`src/rtl/pstore_drain_pkg.sv`:
```
// Shared drain constants: node count, partial-sum width and drain state encodings.
// Optional RELU_DRAIN_SAT_EN (see relu_sat) selects saturating narrowing.
`ifndef RELU_NODES
`define RELU_NODES 2
`endif
`ifndef LAYER_1_OUT_BIT_WIDTH
`define LAYER_1_OUT_BIT_WIDTH 5
`endif
`ifndef IDLE
`define IDLE 2'd0
`endif
`ifndef LOAD
`define LOAD 2'd1
`endif
`ifndef SEND
`define SEND 2'd2
`endif
`ifndef DONE
`define DONE 2'd3
`endif

package pstore_drain_pkg;

   typedef enum logic [1:0] {
      StIdle = `IDLE,
      StLoad = `LOAD,
      StSend = `SEND,
      StDone = `DONE
   } drain_state_e;

   function automatic int unsigned idx_width(input int unsigned nodes);
      return (nodes > 1) ? $clog2(nodes) : 1;
   endfunction

endpackage

```
`src/rtl/relu_sat.sv`:
```
// ReLU activation: negative sums become 0, others are narrowed to OUT_W bits.
// RELU_DRAIN_SAT_EN defined: clamp to 2^OUT_W-1; undefined: keep the low OUT_W bits.
module relu_sat #(
   parameter int unsigned IN_W  = 5,
   parameter int unsigned OUT_W = 3
) (
   input  logic [IN_W-1:0]  sum_i,
   output logic [OUT_W-1:0] act_o
);

`ifdef RELU_DRAIN_SAT_EN
   localparam logic [IN_W-1:0] MaxOut = IN_W'((1 << OUT_W) - 1);
`endif

   always_comb begin
      act_o = '0;
      if (!sum_i[IN_W-1]) begin
`ifdef RELU_DRAIN_SAT_EN
         if (sum_i > MaxOut) begin
            act_o = '1;
         end else begin
            act_o = OUT_W'(sum_i);
         end
`else
         act_o = OUT_W'(sum_i);
`endif
      end
   end

endmodule

```
`src/rtl/pstore_drain.sv`:
```
// Partial-sum store readout: snapshot all sums, clear the store, stream ReLU results per node.
// Saturation vs truncation is chosen by RELU_DRAIN_SAT_EN inside relu_sat.
module pstore_drain
   import pstore_drain_pkg::*;
#(
   parameter int unsigned NODES = `RELU_NODES,
   parameter int unsigned IN_W  = `LAYER_1_OUT_BIT_WIDTH,
   parameter int unsigned OUT_W = 3,
   parameter int unsigned IDX_W = idx_width(NODES)
) (
   input  logic                  clk,
   input  logic                  clr,
   input  logic                  start,
   input  logic [NODES*IN_W-1:0] sumIn,
   output logic                  storeClr,
   output logic [OUT_W-1:0]      outData,
   output logic [IDX_W-1:0]      outIndex,
   output logic                  outValid,
   input  logic                  outReady,
   output logic                  busy,
   output logic                  done,
   output logic                  overrun
);

   localparam logic [IDX_W-1:0] LastIdx = IDX_W'(NODES - 1);

   drain_state_e                  state_q, state_d;
   logic [NODES-1:0][IN_W-1:0]    shadow_q, shadow_d;
   logic [IDX_W-1:0]              idx_q, idx_d;

   logic                          store_clr_q, store_clr_d;
   logic [OUT_W-1:0]              data_q, data_d;
   logic [IDX_W-1:0]              index_q, index_d;
   logic                          valid_q, valid_d;
   logic                          busy_q, busy_d;
   logic                          done_q, done_d;
   logic                          overrun_q, overrun_d;

   logic [IN_W-1:0]               word_d;
   logic [OUT_W-1:0]              act_d;
   logic                          fire;

   assign fire = valid_q && outReady;

   always_ff @(posedge clk or posedge clr) begin
      if (clr) begin
         state_q  <= StIdle;
         shadow_q <= '0;
         idx_q    <= '0;
      end else begin
         state_q  <= state_d;
         shadow_q <= shadow_d;
         idx_q    <= idx_d;
      end
   end

   always_comb begin
      state_d  = state_q;
      shadow_d = shadow_q;
      idx_d    = idx_q;
      unique case (state_q)
         StIdle: begin
            if (start) begin
               shadow_d = sumIn;
               idx_d    = '0;
               state_d  = StLoad;
            end
         end
         StLoad: state_d = StSend;
         StSend: begin
            if (fire) begin
               if (idx_q == LastIdx) begin
                  state_d = StDone;
               end else begin
                  idx_d = idx_q + 1'b1;
               end
            end
         end
         StDone: state_d = StIdle;
         default: state_d = StIdle;
      endcase
   end

   // Activation is computed on next-state values so the output register holds the new beat.
   assign word_d = shadow_d[idx_d];

   relu_sat #(
      .IN_W  (IN_W),
      .OUT_W (OUT_W)
   ) u_relu_sat (
      .sum_i (word_d),
      .act_o (act_d)
   );

   always_comb begin
      store_clr_d = (state_d == StLoad);
      valid_d     = (state_d == StSend);
      data_d      = valid_d ? act_d : '0;
      index_d     = valid_d ? idx_d : '0;
      busy_d      = (state_d != StIdle);
      done_d      = (state_d == StDone);
      overrun_d   = start && (state_q != StIdle);
   end

   always_ff @(posedge clk or posedge clr) begin
      if (clr) begin
         store_clr_q <= 1'b0;
         data_q      <= '0;
         index_q     <= '0;
         valid_q     <= 1'b0;
         busy_q      <= 1'b0;
         done_q      <= 1'b0;
         overrun_q   <= 1'b0;
      end else begin
         store_clr_q <= store_clr_d;
         data_q      <= data_d;
         index_q     <= index_d;
         valid_q     <= valid_d;
         busy_q      <= busy_d;
         done_q      <= done_d;
         overrun_q   <= overrun_d;
      end
   end

   assign storeClr = store_clr_q;
   assign outData  = data_q;
   assign outIndex = index_q;
   assign outValid = valid_q;
   assign busy     = busy_q;
   assign done     = done_q;
   assign overrun  = overrun_q;

endmodule

```
`config.mk`:
```
export PLATFORM = asap7
export DESIGN_NAME = pstore_drain
export DESIGN_NICKNAME = d
export VERILOG_FILES = /design/src/rtl/pstore_drain_pkg.sv /design/src/rtl/relu_sat.sv /design/src/rtl/pstore_drain.sv
export SDC_FILE = /design/constraint.sdc
export NUM_CORES = 1
export LEC_CHECK = 0
export BUFFER_PORTS_ARGS = -buffer_cell BUFx4_ASAP7_75t_R
export CORE_MARGIN = 1
export CORE_UTILIZATION = 55
export CORNER = TC
export CTS_BUF_LIST = BUFx2_ASAP7_75t_R
export DETAILED_ROUTE_END_ITERATION = 10
export PLACE_DENSITY = 0.82
export SYNTH_ARGS = -nofsm -noshare
export SYNTH_HDL_FRONTEND = slang
export SYNTH_SLANG_ARGS = --single-unit
```
`constraint.sdc`:
```
# times in ps, capacitances in fF
create_clock -name clk -period 250 [get_ports clk]
set_input_delay 37.5 -clock clk [delete_from_list [all_inputs] [get_ports clk]]
set_output_delay 37.5 -clock clk [all_outputs]
set_load 5 [all_outputs]
```
==> qor.yml <==
status:
  status: "finished, final reports clean"
synth:
  synthCells: 77
  syn-cell-area_um2: 12.42
  synth-seq-cells: 20
  ys.warnings.count: 1
  synthTopCellsByArea: "DFFASRHQNx1, AO21x2, INVx1"
  yosys.area.top_type: "DFFASRHQNx1"
  avgSynthCellArea_um2: 0.1613
  synth_cell_type_count: 20
  synth_top_area_share_pct: 61.03
  yosysSeqAreaShare_pct: 61.03
sta:
  maxSlewViolCount: 0
  worst_pin_slew_ps: 161.1
  slew_headroom_pct: 49.64
  fmax_mhz: 4195
  tns_ps: 0
  rsz0062_at_grt: "no"
  hold_slack_ps: 10.83
  period_share_pct: 95.36
  hold_viol: 0
  finalSetupViolCount: 0
  post-route-min-period_ps: 238.4
  fin_skew_ps: 4.194
pwr:
  internal_power_uw: 239.2
  power_density_nw_per_um2: 23170
  p_leak_nw: 10.64
  seqPwrFrac_pct: 42.3
  clkPwrFrac_pct: 11.0
  p_sw_share_pct: 36.77
  share_comb_of_total_power_pct: 46.7
  ir_drop_uv: 7515
  netSwitchingPower_uw: 139.1
detailed_routing:
  detail-route-antenna-nets: 0
  firstDrtPassIters: 2
  vias: 784
  drt_iter0_markers: 5
  finalWirelength_um: 181
  wl_per_cell_um: 1.175
  drcViolationCount: 0
  drt-vias-per-instance: 5.091
floorplan:
  fp.dieH_um: 6.752
  coreArea_um2: 21.56
  initial_core_util_pct: 57.61
  die_x_um: 6.752
  rows: 17
  die_area_um2: 45.59
  ios: 23
setup_path:
  r2r_slack_ps: 12
  critPathMaxFanout: 12
  worstPathArrival_ps: 282
  required_ps: 293
  path_class: "reg2reg"
  worstSetupStartpointType: "flop"
  cp-end-kind: "flop"
place:
  post-dp-hpwl_um: 145.9
  gp_congestion: 0.4779
  portBuffers: 20
  dpl_cell_area_um2: 16.05
cells_and_area:
  largest_reg_flops: 8
  layout-drive-gt1-share_pct: 39.17
  num_antenna_cells: 0
  mostFrequentLayoutCells: "DFFASRHQNx1, TIEHIx1, BUFx4, INVx1, AO21x2"
  top_register: "shadow_q"
  post-route-util_pct: 75.73
  syn_to_final_growth_pct: 31.46
  finish.instance_area_um2: 16.33
  nets: 135
clock_tree:
  cts_root_buf: "BUFx2"
  clkLatencyLatePin_ps: 46
  cts_made_buffers: 3
  h-tree-depth: 1
  post_cts_resized: 0
  cts.path.max_buffers: 2
  cts_sinks: 20
  clk_pin_slew_ps: 33
  hold_buffers: 0
  cts_tree: "built"
  postCtsSetupBuffers: 0
flow_run:
  cap_violations: 0
global_route:
  grt_pass1_vias: 771
  grt_max_degree: 21
  grt_pass1_wl_um: 312
  track_usage_pct: 5.737
  overflow: 0
worst_hold_path:
  hold_class: "in2reg"
## power by group through the flow
| stage | logic (mW) | clock network, mW | registers, mW |
|---|---|---|---|
| 2_1_floorplan | 0.145 | 0 | 0.161 |
| 3_3_place_gp | 0.175 | 0 | 0.162 |
| 3_5_place_dp | 0.177 | 0 | 0.163 |
| 4_1_cts | 0.178 | 0.0421 | 0.160 |
| 5_1_grt | 0.186 | 0.0441 | 0.162 |
| 6_report | 0.177 | 0.0416 | 0.160 |
## critical path, stage by stage, from the launching register on
cell and delay [ps]:
DFFASRHQNx1 75, AND3x1 43, BUFx3 37, NOR2x1 15
AO21x2 27, AO32x2 37
## layer usage
| layer | vias to the layer above | track usage, % | wire [um] |
|---|---|---|---|
| M6 | 0 | 0 | 0 |
| M7 | - | 0 | 0 |
| M2 | 407 | 11.87 | 58 |
| M1 | 306 | - | - |
| M5 | 0 | 3.054 | 10 |
| M3 | 58 | 10.70 | 85 |
| M4 | 13 | 2.984 | 27 |
## cells in the mapped netlist
library cell / number
DFFASRHQNx1: 20
INVx1: 16
AO21x2: 7
NOR2x1: 6
OA21x2: 4
AND2x2: 3
AO32x2: 3
OR3x1: 3
AND3x1: 2
INVx2: 2
NAND2x1: 2
AND4x1: 1
AO21x1: 1
AOI22x1: 1
BUFx12f: 1
BUFx6f: 1
OAI21x1: 1
OR2x2: 1
OR2x4: 1
TIEHIx1: 1
## cells by family (layout without fill, tap and decap cells)
| group | count (synthesis) | in the layout | synth area share [%] |
|---|---|---|---|
| AOI/OAI and AO/OA | 17 | 17 | 15.02 |
| buffers and inverters | 20 | 44 | 9.859 |
| DFF | 20 | 20 | 61.03 |
| other | 1 | 20 | 0.3521 |
| and+or+nand+nor | 19 | 19 | 13.73 |
## cell type report
class,instances,area (um2)
flip-flops and latches,20,7.582
well taps,34,0.9914
fillers,107,5.234
tie cells,20,0.8748
clock buffers,3,0.2187
repair buffers,22,2.216
inverters,18,0.8165
multi-input cells,36,3.572
clock inverters,1,0.05832
## final timing paths
kind | startpoint | endpoint | cells past startpoint
min | start | overrun | 2
max | state_q[1] | outData[0] | 5
max in group asynchronous | clr | shadow_q[1] | 2
max reg2reg | state_q[1] | outData[0] | 5
min in group asynchronous | clr | outIndex | 2
min reg2reg | shadow_q[9] | shadow_q[9] | 2
## through the flow
step / cells / setup slack [ps] / power, mW
floorplan: 96 / 23.29 / 0.3060
global placement: 150 / 17.55 / 0.3376
detailed placement: 150 / 15.89 / 0.3402
CTS: 154 / 11.47 / 0.3800
global route: 154 / 3.439 / 0.3919
finish: 154 / 11.60 / 0.3783
Power figures use the tool's default switching activity.
